## src/rtl/dmux_stream_pkg.sv

```systemverilog
// Shared types and helpers for the dmux_stream valid/ready demultiplexer.
package dmux_stream_pkg;

    typedef enum logic [1:0] {
        ST_IDLE = 2'd0,
        ST_LOCK = 2'd1,
        ST_DROP = 2'd2
    } state_e;

    localparam int unsigned DROP_CNT_W = 8;

    // Increment that sticks at the all-ones value instead of wrapping.
    function automatic logic [DROP_CNT_W-1:0] sat_inc(input logic [DROP_CNT_W-1:0] v);
        return (&v) ? v : v + DROP_CNT_W'(1);
    endfunction

endpackage

```

## src/rtl/dmux_stream_out_slot.sv

```systemverilog
// One-entry valid/ready output register with a last flag; load may coincide with drain.
module dmux_stream_out_slot #(
    parameter int unsigned WIDTH = 16
) (
    input  logic             clk,
    input  logic             reset,
    input  logic             load,
    input  logic [WIDTH-1:0] load_data,
    input  logic             load_last,
    input  logic             out_ready,
    output logic             out_valid,
    output logic [WIDTH-1:0] out_data,
    output logic             out_last
);

    logic             valid_q, valid_d;
    logic [WIDTH-1:0] data_q, data_d;
    logic             last_q, last_d;

    // Data holds its last value when drained without a new load.
    always_comb begin
        valid_d = valid_q & ~out_ready;
        data_d  = data_q;
        last_d  = last_q;
        if (load) begin
            valid_d = 1'b1;
            data_d  = load_data;
            last_d  = load_last;
        end
    end

    always_ff @(posedge clk or posedge reset) begin
        if (reset) begin
            valid_q <= 1'b0;
            data_q  <= '0;
            last_q  <= 1'b0;
        end else begin
            valid_q <= valid_d;
            data_q  <= data_d;
            last_q  <= last_d;
        end
    end

    assign out_valid = valid_q;
    assign out_data  = data_q;
    assign out_last  = last_q;

endmodule

```

## src/rtl/dmux_stream.sv

```systemverilog
// Registered N-way valid/ready demultiplexer with optional per-packet routing lock
// and drop accounting for out-of-range selects.
module dmux_stream
    import dmux_stream_pkg::*;
#(
    parameter int unsigned WIDTH  = 16,
    parameter int unsigned NCH    = 8,
    parameter int unsigned SELW   = 3,
    parameter int unsigned PACKET = 1
) (
    input  logic                  clk,
    input  logic                  reset,
    input  logic [WIDTH-1:0]      in_data,
    input  logic                  in_valid,
    input  logic                  in_last,
    input  logic [SELW-1:0]       in_sel,
    output logic                  in_ready,
    output logic [NCH*WIDTH-1:0]  out_data,
    output logic [NCH-1:0]        out_valid,
    output logic [NCH-1:0]        out_last,
    input  logic [NCH-1:0]        out_ready,
    output logic                  err_sel,
    output logic [DROP_CNT_W-1:0] drop_cnt
);

    localparam bit PKT = (PACKET != 0);

    state_e                state_q, state_d;
    logic [SELW-1:0]       lock_sel_q, lock_sel_d;
    logic                  err_sel_q, err_sel_d;
    logic [DROP_CNT_W-1:0] drop_cnt_q, drop_cnt_d;

    logic [SELW-1:0] route_sel;
    logic            sel_ok;
    logic            dropping;
    logic            accept;
    logic [NCH-1:0]  hit;
    logic [NCH-1:0]  load;
    logic [NCH-1:0]  slot_valid;

    // Target decode and ready: in_ready depends only on the target slot, never on in_valid.
    always_comb begin
        route_sel = (PKT && state_q == ST_LOCK) ? lock_sel_q : in_sel;
        sel_ok    = 32'(route_sel) < NCH;
        dropping  = (PKT && state_q == ST_DROP) || !sel_ok;
        hit       = '0;
        for (int k = 0; k < NCH; k++) begin
            hit[k] = !dropping && (route_sel == SELW'(k));
        end
        in_ready = ~|(hit & slot_valid & ~out_ready);
        accept   = in_valid & in_ready;
        load     = hit & {NCH{accept}};
    end

    // Packet FSM, lock capture and drop accounting.
    always_comb begin
        state_d    = state_q;
        lock_sel_d = lock_sel_q;
        err_sel_d  = 1'b0;
        drop_cnt_d = drop_cnt_q;
        if (accept) begin
            if (dropping) begin
                drop_cnt_d = sat_inc(drop_cnt_q);
            end
            // Only the first dropped beat of a packet flags an error.
            if (!sel_ok && state_q == ST_IDLE) begin
                err_sel_d = 1'b1;
            end
            if (PKT) begin
                case (state_q)
                    ST_IDLE: begin
                        if (!in_last) begin
                            if (sel_ok) begin
                                state_d    = ST_LOCK;
                                lock_sel_d = in_sel;
                            end else begin
                                state_d = ST_DROP;
                            end
                        end
                    end
                    ST_LOCK, ST_DROP: begin
                        if (in_last) begin
                            state_d = ST_IDLE;
                        end
                    end
                    default: state_d = ST_IDLE;
                endcase
            end
        end
    end

    always_ff @(posedge clk or posedge reset) begin
        if (reset) begin
            state_q    <= ST_IDLE;
            lock_sel_q <= '0;
            err_sel_q  <= 1'b0;
            drop_cnt_q <= '0;
        end else begin
            state_q    <= state_d;
            lock_sel_q <= lock_sel_d;
            err_sel_q  <= err_sel_d;
            drop_cnt_q <= drop_cnt_d;
        end
    end

    assign err_sel  = err_sel_q;
    assign drop_cnt = drop_cnt_q;

    for (genvar k = 0; k < NCH; k++) begin : g_slot
        dmux_stream_out_slot #(
            .WIDTH(WIDTH)
        ) u_slot (
            .clk       (clk),
            .reset     (reset),
            .load      (load[k]),
            .load_data (in_data),
            .load_last (in_last),
            .out_ready (out_ready[k]),
            .out_valid (slot_valid[k]),
            .out_data  (out_data[k*WIDTH +: WIDTH]),
            .out_last  (out_last[k])
        );
    end

    assign out_valid = slot_valid;

endmodule

```

## config.mk

```make
export PLATFORM = asap7
export DESIGN_NAME = dmux_stream
export DESIGN_NICKNAME = d
export VERILOG_FILES = /design/src/rtl/dmux_stream_pkg.sv /design/src/rtl/dmux_stream_out_slot.sv /design/src/rtl/dmux_stream.sv
export SDC_FILE = /design/constraint.sdc
export NUM_CORES = 1
export LEC_CHECK = 0
export BUFFER_PORTS_ARGS = -buffer_cell BUFx4_ASAP7_75t_R
export CELL_PAD_IN_SITES_DETAIL_PLACEMENT = 0
export CELL_PAD_IN_SITES_GLOBAL_PLACEMENT = 1
export CORE_ASPECT_RATIO = 0.5
export CORE_MARGIN = 1
export CORE_UTILIZATION = 39
export CORNER = TC
export CTS_CLUSTER_SIZE = 28
export DETAILED_ROUTE_END_ITERATION = 8
export PLACE_DENSITY = 0.74
export SYNTH_ARGS = -nofsm -noshare
export SYNTH_HDL_FRONTEND = slang
export SYNTH_HIERARCHICAL = 1
export SYNTH_MINIMUM_KEEP_SIZE = 0
export SYNTH_SLANG_ARGS = --single-unit
```

## constraint.sdc

```tcl
# times in ps, capacitances in fF
create_clock -name clk -period 370 [get_ports clk]
set_clock_uncertainty 15 [all_clocks]
set_input_delay 74 -clock clk [delete_from_list [all_inputs] [get_ports clk]]
set_output_delay 74 -clock clk [all_outputs]
set_load 1 [all_outputs]
```

==> results of run 1 <==
[final cells by class]
| cell class | count | area share, % |
|---|---|---|
| tie cells | 157 | 4.65 |
| multi-input cells | 334 | 22.7 |
| clock inverters | 2 | 0.0988 |
| inverters | 314 | 9.37 |
| clock buffers | 28 | 4.66 |
| flip-flops and latches | 148 | 38.0 |
| repair buffers | 247 | 18.8 |
| well taps | 86 | 1.70 |
[where the power goes]
part,leakage (nW),internal (mW),total [mW],switching [mW]
registers,27.1,0.856,0.930,0.0741
clock network,10.7,0.384,0.587,0.203
logic,85.6,0.857,1.47,0.609
total,123,2.10,2.98,0.886
[per-layer routing]
| layer | up-vias | wire [microns] | GRT usage (%) |
|---|---|---|---|
| M1 | 2983 | - | - |
| M2 | 4479 | 1030 | 20.0 |
| M3 | 524 | 1400 | 18.9 |
| M4 | 175 | 245 | 2.76 |
| M5 | 0 | 149 | 3.97 |
| M6 | 0 | 0 | 0 |
| M7 | - | 0 | 0 |
[placed cells by master, fill, tap and decap left out, types with 2 or more instances in the layout]
cell type,count
DFFASRHQNx1_ASAP7_75t_R,148
INVx3_ASAP7_75t_R,2
AO221x1_ASAP7_75t_R,2
BUFx4f_ASAP7_75t_R,4
AO211x2_ASAP7_75t_R,3
OA33x2_ASAP7_75t_R,2
INVx1_ASAP7_75t_R,313
BUFx8_ASAP7_75t_R,6
AND2x4_ASAP7_75t_R,3
BUFx6f_ASAP7_75t_R,40
NAND2x2_ASAP7_75t_R,13
AND4x1_ASAP7_75t_R,4
BUFx4_ASAP7_75t_R,174
AND2x2_ASAP7_75t_R,5
NAND2x1_ASAP7_75t_R,133
TIELOx1_ASAP7_75t_R,9
AND3x1_ASAP7_75t_R,2
TIEHIx1_ASAP7_75t_R,148
BUFx3_ASAP7_75t_R,21
OA21x2_ASAP7_75t_R,139
BUFx10_ASAP7_75t_R,2
BUFx12f_ASAP7_75t_R,7
AOI21x1_ASAP7_75t_R,2
AND4x2_ASAP7_75t_R,8
OA211x2_ASAP7_75t_R,4
BUFx16f_ASAP7_75t_R,16
AO21x1_ASAP7_75t_R,9
BUFx2_ASAP7_75t_R,5
[registers in the layout, indices dropped and copies added, names as in the netlist]
register,count
lock_sel_q,3
g_slot.u_slot/out_last,8
g_slot.u_slot/out_valid,8
g_slot.u_slot/out_data,128
state_q,1
[kinds of logic (layout without fill, tap and decap cells)]
| kind of cell | after synthesis | after routing | share of synthesized area [%] |
|---|---|---|---|
| buffers and inverters | 359 | 591 | 18.4 |
| and+or+nand+nor | 171 | 171 | 14.4 |
| AOI/OAI and AO/OA | 163 | 163 | 15.7 |
| DFF | 148 | 148 | 51.1 |
| other | 10 | 157 | 0.398 |
[stage by stage]
| stage | std cells | utilization (%) | setup WS [ps] |
|---|---|---|---|
| finish | 1316 | 53.6 | -38.5 |
| global route | 1316 | 53.6 | -45.0 |
| CTS | 1283 | 51.7 | -39.3 |
| detailed placement | 1248 | 48.8 | -12.5 |
| global placement | 1248 | 48.8 | -11.0 |
| floorplan | 998 | - | 0.959 |
[worst paths after layout]
path                       depth (start not counted)  slack [ps]                           end
min in group clk                                   3          13    g_slot[6].u_slot/out_valid
max in group asynchronous                          2         260  g_slot[2].u_slot/out_data[6]
max                                               12         -39  g_slot[0].u_slot/out_data[5]
min                                                2           4                 lock_sel_q[0]
max reg2reg                                       12         -39  g_slot[0].u_slot/out_data[5]
min reg2reg                                        2          56  g_slot[2].u_slot/out_data[2]
[timing repair]
action | CTS | global route
setup buffers | 2 | 14
gates cloned | 3 | 19
pin swaps | 10 | 43
gates resized for setup | 12 | 71
endpoints found under the setup margin | 12 | 144
==> summary.txt, run 1 <==
Floorplan
  – Die Span Y: 13.9 microns
  – Count of standard-cell rows: 43
  – Core Footprint: 275 sq um
  – Initial core utilization: 39.9%
  – I/O pin count: 185
  – Die boundary width: 25.7 microns
  – DIE AREA: 357 sq um

Route
  – Wirelength, routed: 2.82 mm
  – Overall via count from detail_route: 8,161
  – WL/cell: 2.14 microns
  – Iteration count of the initial detailed-routing pass: 3
  – Post-route antenna net violation count: 0
  – Post-detailed-route DRC marker count: 0
  – Via density per instance: 6.20
  – DRT iter0 DRCs: 152

Cells and area
  – Seq. cell area: 56.1 sq um
  – Count of antenna diodes in the layout: 0
  – Post-route design area: 148 sq um
  – Ratio of cells with drive above 1 in the final layout: 37.0%
  – # nets final: 1,250
  – Final-layout fill cell count: 1,530
  – Layout Area Growth over Synthesis: 34.3%
  – Total area of multi-input combinational cells: 33.5 sq um

Outcome
  – Violations in the final reports: negative setup slack
  – Result of the run: complete, but fails checks

Clocking
  – TritonCTS clock tree: done
  – Library cell used as clock root buffer: BUFx8_ASAP7_75t_R
  – CTS Buf Count: 17
  – CTS Hold Buffers Added: 0
  – Clock slew seen by the registers of the worst setup and hold paths: 13 ps
  – Clock tree sinks: 148
  – Max clock buf depth: 2
  – Skew-Pair Late Insertion Delay: 79 ps
  – CTS HTree Levels: 4

Critical path
  – Startpoint Class: flop
  – CP max-delay cell: DFFASRHQNx1_ASAP7_75t_R
  – CP top delay family: buffers and inverters
  – Cell seen most often among critical-path stages: BUFx6f_ASAP7_75t_R
  – Arrival time reported for the critical path endpoint: 452 ps
  – Series of cell instances along the critical path: BUFx6f, INVx8, AND2x4, OR4x1, OA33x2, NAND2x2, BUFx3, BUFx6f, AND4x2, BUFx6f, BUFx6f, OA21x2
  – WP data required: 414 ps
  – Launch point of the worst reg-to-reg path: state_q[0]
  – Worst setup EP type: flop
  – Largest fanout of any net on the critical path: 8
  – Source of the critical timing path: state_q[0]
  – Buffers & Inverters on Critical Path: 6
  – Critical path start-end classification: flop to flop
  – Crit path largest cell delay: 64 ps

STA
  – Setup TNS: -4152 ps
  – RSZ-0062 raised after global routing: true
  – Share of the clock period used by the worst path after layout: 110%
  – Headroom to the max-slew limit: 47.8%
  – Min Tclk post-route: 409 ps
  – Post-Route Hold Slack: 3.77 ps
  – Slew @ Worst Pin: 167 ps
  – Final hold vios: 0
  – Max Transition Viols Final: 0
  – Achievable frequency: 2.45 GHz
  – Final worst setup slack: -38.5 ps
  – Count of endpoints failing setup in the final report: 145

Yosys
  – Leading cell types by count after synthesis: INVx1_ASAP7_75t_R (313), DFFASRHQNx1_ASAP7_75t_R (148), OA21x2_ASAP7_75t_R (139)
  – Async set-reset flop share out of synthesis: 100%
  – Number of distinct standard cells referenced by the synthesized netlist: 29
  – Total standard cell area after synthesis: 110 sq um
  – Top post-synthesis cells by area: DFFASRHQNx1_ASAP7_75t_R (51%), OA21x2_ASAP7_75t_R (13%), INVx1_ASAP7_75t_R (12%)
  – Post-Synthesis Cells: 851
  – Library cell with the highest instance count after synthesis: INVx1_ASAP7_75t_R
  – Synth Area per Inst: 0.129 sq um
  – Synth warnings: 40
  – Cell taking the most area after synthesis: DFFASRHQNx1_ASAP7_75t_R
  – Portion of the post-synthesis area used by sequential elements: 51.1%
  – Flip-flop cell with the highest count after synthesis: DFFASRHQNx1_ASAP7_75t_R
  – Total of flip-flops plus latches after synthesis: 148
  – Top cell type's share of synthesized area: 51.1%

Place
  – Number of buffers added on ports: 175
  – Half-perimeter wire length after detailed placement: 1.96 mm
  – Total cell area at the placement stage: 134 sq um
  – Final weighted congestion in routability-driven placement: 0.564

Power
  – Total power divided by cell area: 20,200 nW/um^2
  – Cell leakage power: 123 nW
  – Design Power: 2.98 mW
  – Worst IR drop on VDD: 7.70 mV

Global routing
  – GR Util All Layers: 9.31%
  – Number of global-route vias before repair: 7,300
  – Total congestion overflow: 0
  – Largest net degree at the start of global routing: 20
  – Wire length of the first global-routing pass: 4.01 mm

Min path
  – Worst min-delay path class: input pin to asynchronous set/reset pin

Run
  – Max Cap Viol: 0
(Power assumes the default switching activity.)
==> run 2, diff against run 1 <==
- CORE_ASPECT_RATIO: 0.5 -> not set
==> summary.txt, run 2 (synthesis results as in run 1) <==
Clocking
  – CTS HTree Levels: 4
  – Clock tree sinks: 148
  – Skew-Pair Late Insertion Delay: 86 ps
  – TritonCTS clock tree: done
  – Max clock buf depth: 2
  – Library cell used as clock root buffer: BUFx4_ASAP7_75t_R
  – CTS Buf Count: 17
  – Clock slew seen by the registers of the worst setup and hold paths: 16 ps

STA
  – Slew @ Worst Pin: 165 ps
  – Achievable frequency: 2.41 GHz
  – Share of the clock period used by the worst path after layout: 112%
  – Count of endpoints failing setup in the final report: 145
  – Setup TNS: -2431 ps
  – Max Transition Viols Final: 0
  – Headroom to the max-slew limit: 48.6%
  – Post-Route Hold Slack: 6.08 ps
  – RSZ-0062 raised after global routing: true
  – Final hold vios: 0
  – Min Tclk post-route: 415 ps
  – Final worst setup slack: -44.7 ps

Route
  – Post-route antenna net violation count: 0
  – Iteration count of the initial detailed-routing pass: 4
  – Via density per instance: 5.84
  – M4 wire length: 231 microns
  – Length of routed M3 wiring: 1.21 mm
  – DRT iter0 DRCs: 130
  – M2 routed wirelength after detailed routing: 1.05 mm
  – Post-detailed-route DRC marker count: 0
  – Wirelength, routed: 2.58 mm
  – WL/cell: 1.91 microns
  – Overall via count from detail_route: 7,879

Place
  – Half-perimeter wire length after detailed placement: 1.87 mm
  – Number of buffers added on ports: 175
  – Final weighted congestion in routability-driven placement: 0.541
  – Total cell area at the placement stage: 135 sq um
  – Dpl cells: 1,283
  – Worst slack at placement: -13.4 ps

Critical path
  – Buffers & Inverters on Critical Path: 3
  – Largest fanout of any net on the critical path: 10
  – CP top delay family: simple AND/OR/NAND/NOR gates
  – Number of cell instances on the worst register-to-register path: 11
  – Arrival time reported for the critical path endpoint: 326 ps
  – Startpoint Class: flop
  – Crit path largest cell delay: 59 ps
  – CP max-delay cell: DFFASRHQNx1_ASAP7_75t_R
  – Crit Reg-Reg Endpoint: g_slot[0].u_slot/out_data[10]
  – Series of cell instances along the critical path: BUFx6f, INVx8, AND2x4, OR4x1, OA33x2, NAND2x2, BUFx4
  – WP data required: 281 ps
  – Setup slack on the worst flop-to-flop path: -32 ps
  – Launch point of the worst reg-to-reg path: state_q[0]
  – Critical path start-end classification: flop to primary output
  – Worst setup EP type: primary output

Cells and area
  – Count of antenna diodes in the layout: 0
  – Number of flip-flops in the largest register: 128
  – Final core area utilization: 52.6%
  – Layout Area Growth over Synthesis: 32.0%
  – Number of standard cells in the final layout excluding fillers: 1,349
  – Post-route design area: 145 sq um
  – Ratio of cells with drive above 1 in the final layout: 36.6%
  – # nets final: 1,245
  – Commonest cells after routing, fill and taps aside: INVx1_ASAP7_75t_R (313), BUFx4_ASAP7_75t_R (176), DFFASRHQNx1_ASAP7_75t_R (148), TIEHIx1_ASAP7_75t_R (148), OA21x2_ASAP7_75t_R (139)
  – Most common cell after layout, fill and taps aside: INVx1_ASAP7_75t_R

Outcome
  – Result of the run: complete, but fails checks
  – Violations in the final reports: negative setup slack

Global routing
  – Largest net degree at the start of global routing: 36
  – Number of global-route vias before repair: 6,974
  – Total congestion overflow: 0
  – GR Util All Layers: 8.76%
  – Wire length of the first global-routing pass: 3.75 mm

Floorplan
  – Die Span Y: 18.8 microns
  – Count of standard-cell rows: 61
  – I/O pin count: 185
  – Core Footprint: 276 sq um
  – Initial core utilization: 39.9%
  – DIE AREA: 353 sq um
  – Die boundary width: 18.8 microns

Power
  – Total power divided by cell area: 19,000 nW/um^2
  – Design Power: 2.76 mW
  – Worst IR drop on VDD: 5.16 mV
  – Cell leakage power: 116 nW

Run
  – Max Cap Viol: 0

Min path
  – Worst min-delay path endpoint: g_slot[2].u_slot/out_valid
  – Hold-critical path depth: 3
  – Hold path start: out_ready[2]
  – Worst min-delay path class: input pin to flop
run 2: cell types whose count changed in the layout (fill, tap and decap cells not counted), moves of 4 or more:
cell	change
BUFx2_ASAP7_75t_R	+5
BUFx12f_ASAP7_75t_R	-5
BUFx8_ASAP7_75t_R	-6
BUFx10_ASAP7_75t_R	+15
BUFx16f_ASAP7_75t_R	-16
BUFx3_ASAP7_75t_R	-6
INVx4_ASAP7_75t_R	+4
run 2: area by class of cell:
type	count	area, sq um
fill	1548	131
tap	122	3.56
multi-input combinational	334	33.3
timing repair buffer	242	26.7
inverter	314	13.8
clock inverter	11	0.948
sequential	148	56.1
clock buffer	21	3.79
tie	157	6.87
run 2: worst max path at each step:
stage                from                            end  slack [ps]  depth (start not counted)
4_1_cts        state_q[0]                       in_ready         -47                          7
3_3_place_gp    in_sel[0]   g_slot[0].u_slot/out_data[1]         -11                          9
6_report       state_q[0]                       in_ready         -45                          7
2_1_floorplan  state_q[0]  g_slot[0].u_slot/out_data[10]           1                         11
3_5_place_dp    in_sel[0]   g_slot[0].u_slot/out_data[3]         -13                          9
5_1_grt        state_q[0]                       in_ready         -59                          7
run 2: worst register-to-register path, stage by stage (launching register included):
cell and delay (ps):
DFFASRHQNx1_ASAP7_75t_R 59, BUFx6f_ASAP7_75t_R 26, INVx8_ASAP7_75t_R 14, AND2x4_ASAP7_75t_R 20, OR4x1_ASAP7_75t_R 34, OA33x2_ASAP7_75t_R 46
NAND2x2_ASAP7_75t_R 16, BUFx3_ASAP7_75t_R 26, AND4x2_ASAP7_75t_R 59, BUFx6f_ASAP7_75t_R 28, BUFx6f_ASAP7_75t_R 18, OA21x2_ASAP7_75t_R 21
run 2: repair_timing:
item	4_1_cts	5_1_grt
setup endpoints to repair	7	145
gates cloned	1	18
hold endpoints to repair	4	6
pin swaps	8	2
hold buffers	1	6
gates resized for setup	6	64
setup buffers	2	6
run 2: power by group:
group          switching (mW)  total, mW  internal (mW)
sequential             0.0730      0.927          0.853
clock                   0.193      0.415          0.222
combinational           0.592       1.42          0.826
total                   0.858       2.76           1.90
run 2: routing by layer:
metal  GRT usage (%)  share of wire (%)  vias to the layer above
M1                 -                  -                     2975
M2              20.7                 41                     4333
M3              17.1                 47                      462
M4              3.04                9.0                      109
M5              2.44                3.5                        0
M6                 0                  0                        0
M7                 0                  0                        -
==> run 3, diff against run 2 <==
- SYNTH_HIERARCHICAL: 1 -> not set
- SYNTH_MINIMUM_KEEP_SIZE: 0 -> not set
==> summary.txt, run 3 <==
Global routing
  – M2 layer usage reported by global route: 20.6%
  – Most crowded layer after global routing: M2
  – Largest net degree at the start of global routing: 75
  – Number of global-route vias before repair: 6,745
  – M4 Usage GRT: 2.91%
  – Global-route track usage on M3: 17.9%
  – Wire length of the first global-routing pass: 3.64 mm
  – Total congestion overflow: 0
  – GR Util All Layers: 8.88%

Yosys
  – Flip-flop cell with the highest count after synthesis: DFFASRHQNx1_ASAP7_75t_R
  – Total standard cell area after synthesis: 100 sq um
  – Number of distinct standard cells referenced by the synthesized netlist: 25
  – Async set-reset flop share out of synthesis: 100%
  – Top post-synthesis cells by area: DFFASRHQNx1_ASAP7_75t_R (56%), OA21x2_ASAP7_75t_R (14%), AO21x1_ASAP7_75t_R (9.8%)
  – Synth warnings: 1
  – Library cell with the highest instance count after synthesis: INVx1_ASAP7_75t_R
  – Synth Area per Inst: 0.142 sq um
  – Leading cell types by count after synthesis: INVx1_ASAP7_75t_R (152), DFFASRHQNx1_ASAP7_75t_R (148), OA21x2_ASAP7_75t_R (139)
  – Cell taking the most area after synthesis: DFFASRHQNx1_ASAP7_75t_R
  – Top cell type's share of synthesized area: 55.9%
  – Total of flip-flops plus latches after synthesis: 148
  – Portion of the post-synthesis area used by sequential elements: 55.9%
  – Post-Synthesis Cells: 707

Cells and area
  – Count of antenna diodes in the layout: 0
  – # nets final: 1,060
  – Most common cell after layout, fill and taps aside: BUFx4_ASAP7_75t_R
  – Post-route design area: 133 sq um
  – Total area of multi-input combinational cells: 32.1 sq um
  – Final-layout fill cell count: 1,436
  – Number of flip-flops in the largest register: 128
  – Seq. cell area: 56.1 sq um
  – Ratio of cells with drive above 1 in the final layout: 38.0%
  – Commonest cells after routing, fill and taps aside: BUFx4_ASAP7_75t_R (175), INVx1_ASAP7_75t_R (150), DFFASRHQNx1_ASAP7_75t_R (148), TIEHIx1_ASAP7_75t_R (148), OA21x2_ASAP7_75t_R (139)
  – Layout Area Growth over Synthesis: 32.2%

Route
  – Post-route antenna net violation count: 0
  – Post-detailed-route DRC marker count: 0
  – DRT iter0 DRCs: 137
  – M2 routed wirelength after detailed routing: 932 microns
  – M4 wire length: 206 microns
  – Length of routed M3 wiring: 1.17 mm
  – Via density per instance: 6.29
  – Iteration count of the initial detailed-routing pass: 3
  – Wirelength, routed: 2.39 mm
  – WL/cell: 2.06 microns
  – Overall via count from detail_route: 7,291

STA
  – Achievable frequency: 2.41 GHz
  – RSZ-0062 raised after global routing: true
  – Post-Route Hold Slack: 5.21 ps
  – Max Transition Viols Final: 0
  – Count of endpoints failing setup in the final report: 1
  – Slew @ Worst Pin: 117 ps
  – Min Tclk post-route: 416 ps
  – Final hold vios: 0
  – Final worst setup slack: -45.6 ps
  – Share of the clock period used by the worst path after layout: 112%
  – Headroom to the max-slew limit: 63.4%

Clocking
  – CTS HTree Levels: 4
  – Max clock buf depth: 2
  – Clock tree sinks: 148
  – TritonCTS clock tree: done
  – CTS Buf Count: 17
  – Library cell used as clock root buffer: BUFx4_ASAP7_75t_R
  – Skew-Pair Late Insertion Delay: 84 ps
  – Clock slew seen by the registers of the worst setup and hold paths: 16 ps

Floorplan
  – Count of standard-cell rows: 59
  – I/O pin count: 185
  – Initial core utilization: 39.4%
  – Die Span Y: 18.0 microns
  – Core Footprint: 255 sq um
  – Die boundary width: 18.0 microns
  – DIE AREA: 325 sq um

Place
  – Half-perimeter wire length after detailed placement: 1.71 mm
  – Number of buffers added on ports: 175
  – Total cell area at the placement stage: 126 sq um
  – Final weighted congestion in routability-driven placement: 0.532

Run
  – Max Cap Viol: 0

Critical path
  – Largest fanout of any net on the critical path: 8
  – Arrival time reported for the critical path endpoint: 327 ps
  – Worst setup EP type: primary output
  – Startpoint Class: flop
  – WP data required: 281 ps
  – Critical path start-end classification: flop to primary output

Outcome
  – Violations in the final reports: negative setup slack
  – Result of the run: complete, but fails checks

Power
  – Cell leakage power: 97.6 nW
  – Worst IR drop on VDD: 6.21 mV
  – Total power divided by cell area: 19,900 nW/um^2

Min path
  – Worst min-delay path class: input pin to flop
run 3: logic make-up (layout without fill, tap and decap cells):
group                  Yosys count  in the layout  share of synthesized area, %
other                            2            157                        0.0872
DFF                            148            148                          55.9
and+or+nand+nor                 77             77                          6.85
AOI/OAI and AO/OA              261            261                          25.1
buffers and inverters          219            399                          12.0
run 3: worst paths after layout:
check / startpoint / to / slack (ps) / cells past startpoint
setup reg to reg: state_q[0] / g_slot[7].u_slot.out_data[0] / 12 / 10
max in group asynchronous: reset / g_slot[7].u_slot.out_data[0] / 203 / 4
hold / removal: out_ready[3] / g_slot[3].u_slot.out_valid / 5 / 3
min in group asynchronous: reset / g_slot[5].u_slot.out_data[3] / 11 / 3
setup / recovery: state_q[0] / in_ready / -46 / 7
hold reg to reg: g_slot[3].u_slot.out_valid / g_slot[3].u_slot.out_valid / 44 / 1
run 3: through the flow:
step	setup slack [ps]	utilization, %	instances	power [mW]	TNS (ps)
final	-45.6	52.1	1160	2.64	-45.6
after global routing	-54.6	52.1	1160	2.73	-54.6
after CTS	-48.5	52.1	1160	2.65	-48.5
after detailed placement	9.97	49.6	1117	2.20	0
after global placement	11.9	49.6	1117	2.20	0
after floorplan	31.5	-	862	1.73	0
run 3: worst max-delay path, stage by stage, from the launching register on:
cell	delay, ps
DFFASRHQNx1_ASAP7_75t_R	61
BUFx6f_ASAP7_75t_R	27
NOR2x2_ASAP7_75t_R	15
AOI22x1_ASAP7_75t_R	18
OR3x1_ASAP7_75t_R	37
AO21x1_ASAP7_75t_R	23
OA211x2_ASAP7_75t_R	39
BUFx6f_ASAP7_75t_R	19
run 3: area by class of cell:
class / count / area share [%]
inverters: 153 / 5.12
repair buffers: 214 / 16.5
well taps: 118 / 2.60
flip-flops and latches: 148 / 42.3
multi-input cells: 338 / 24.2
clock inverters: 9 / 0.759
clock buffers: 23 / 3.24
tie cells: 157 / 5.18
run 3: metal layers:
layer | up-vias | share of wire (%)
M7 | - | 0
M6 | 0 | 0
M5 | 0 | 3.1
M4 | 108 | 8.6
M3 | 419 | 49
M2 | 4081 | 39
M1 | 2683 | -
run 3: power breakdown:
group | internal, mW | total, mW | switching (mW)
Sequential | 0.828 | 0.921 | 0.0935
Combinational | 0.779 | 1.27 | 0.493
Clock | 0.249 | 0.441 | 0.193
Total | 1.86 | 2.64 | 0.779
run 3: what timing repair did:
action | 4_1_cts | 5_1_grt
hold buffers | 5 | 0
setup buffers | 6 | 0
pin swaps | 8 | 6
endpoints found under the setup margin | 1 | 1
resized for setup | 5 | 0
hold endpoints to repair | 14 | 0
cloned | 0 | 0
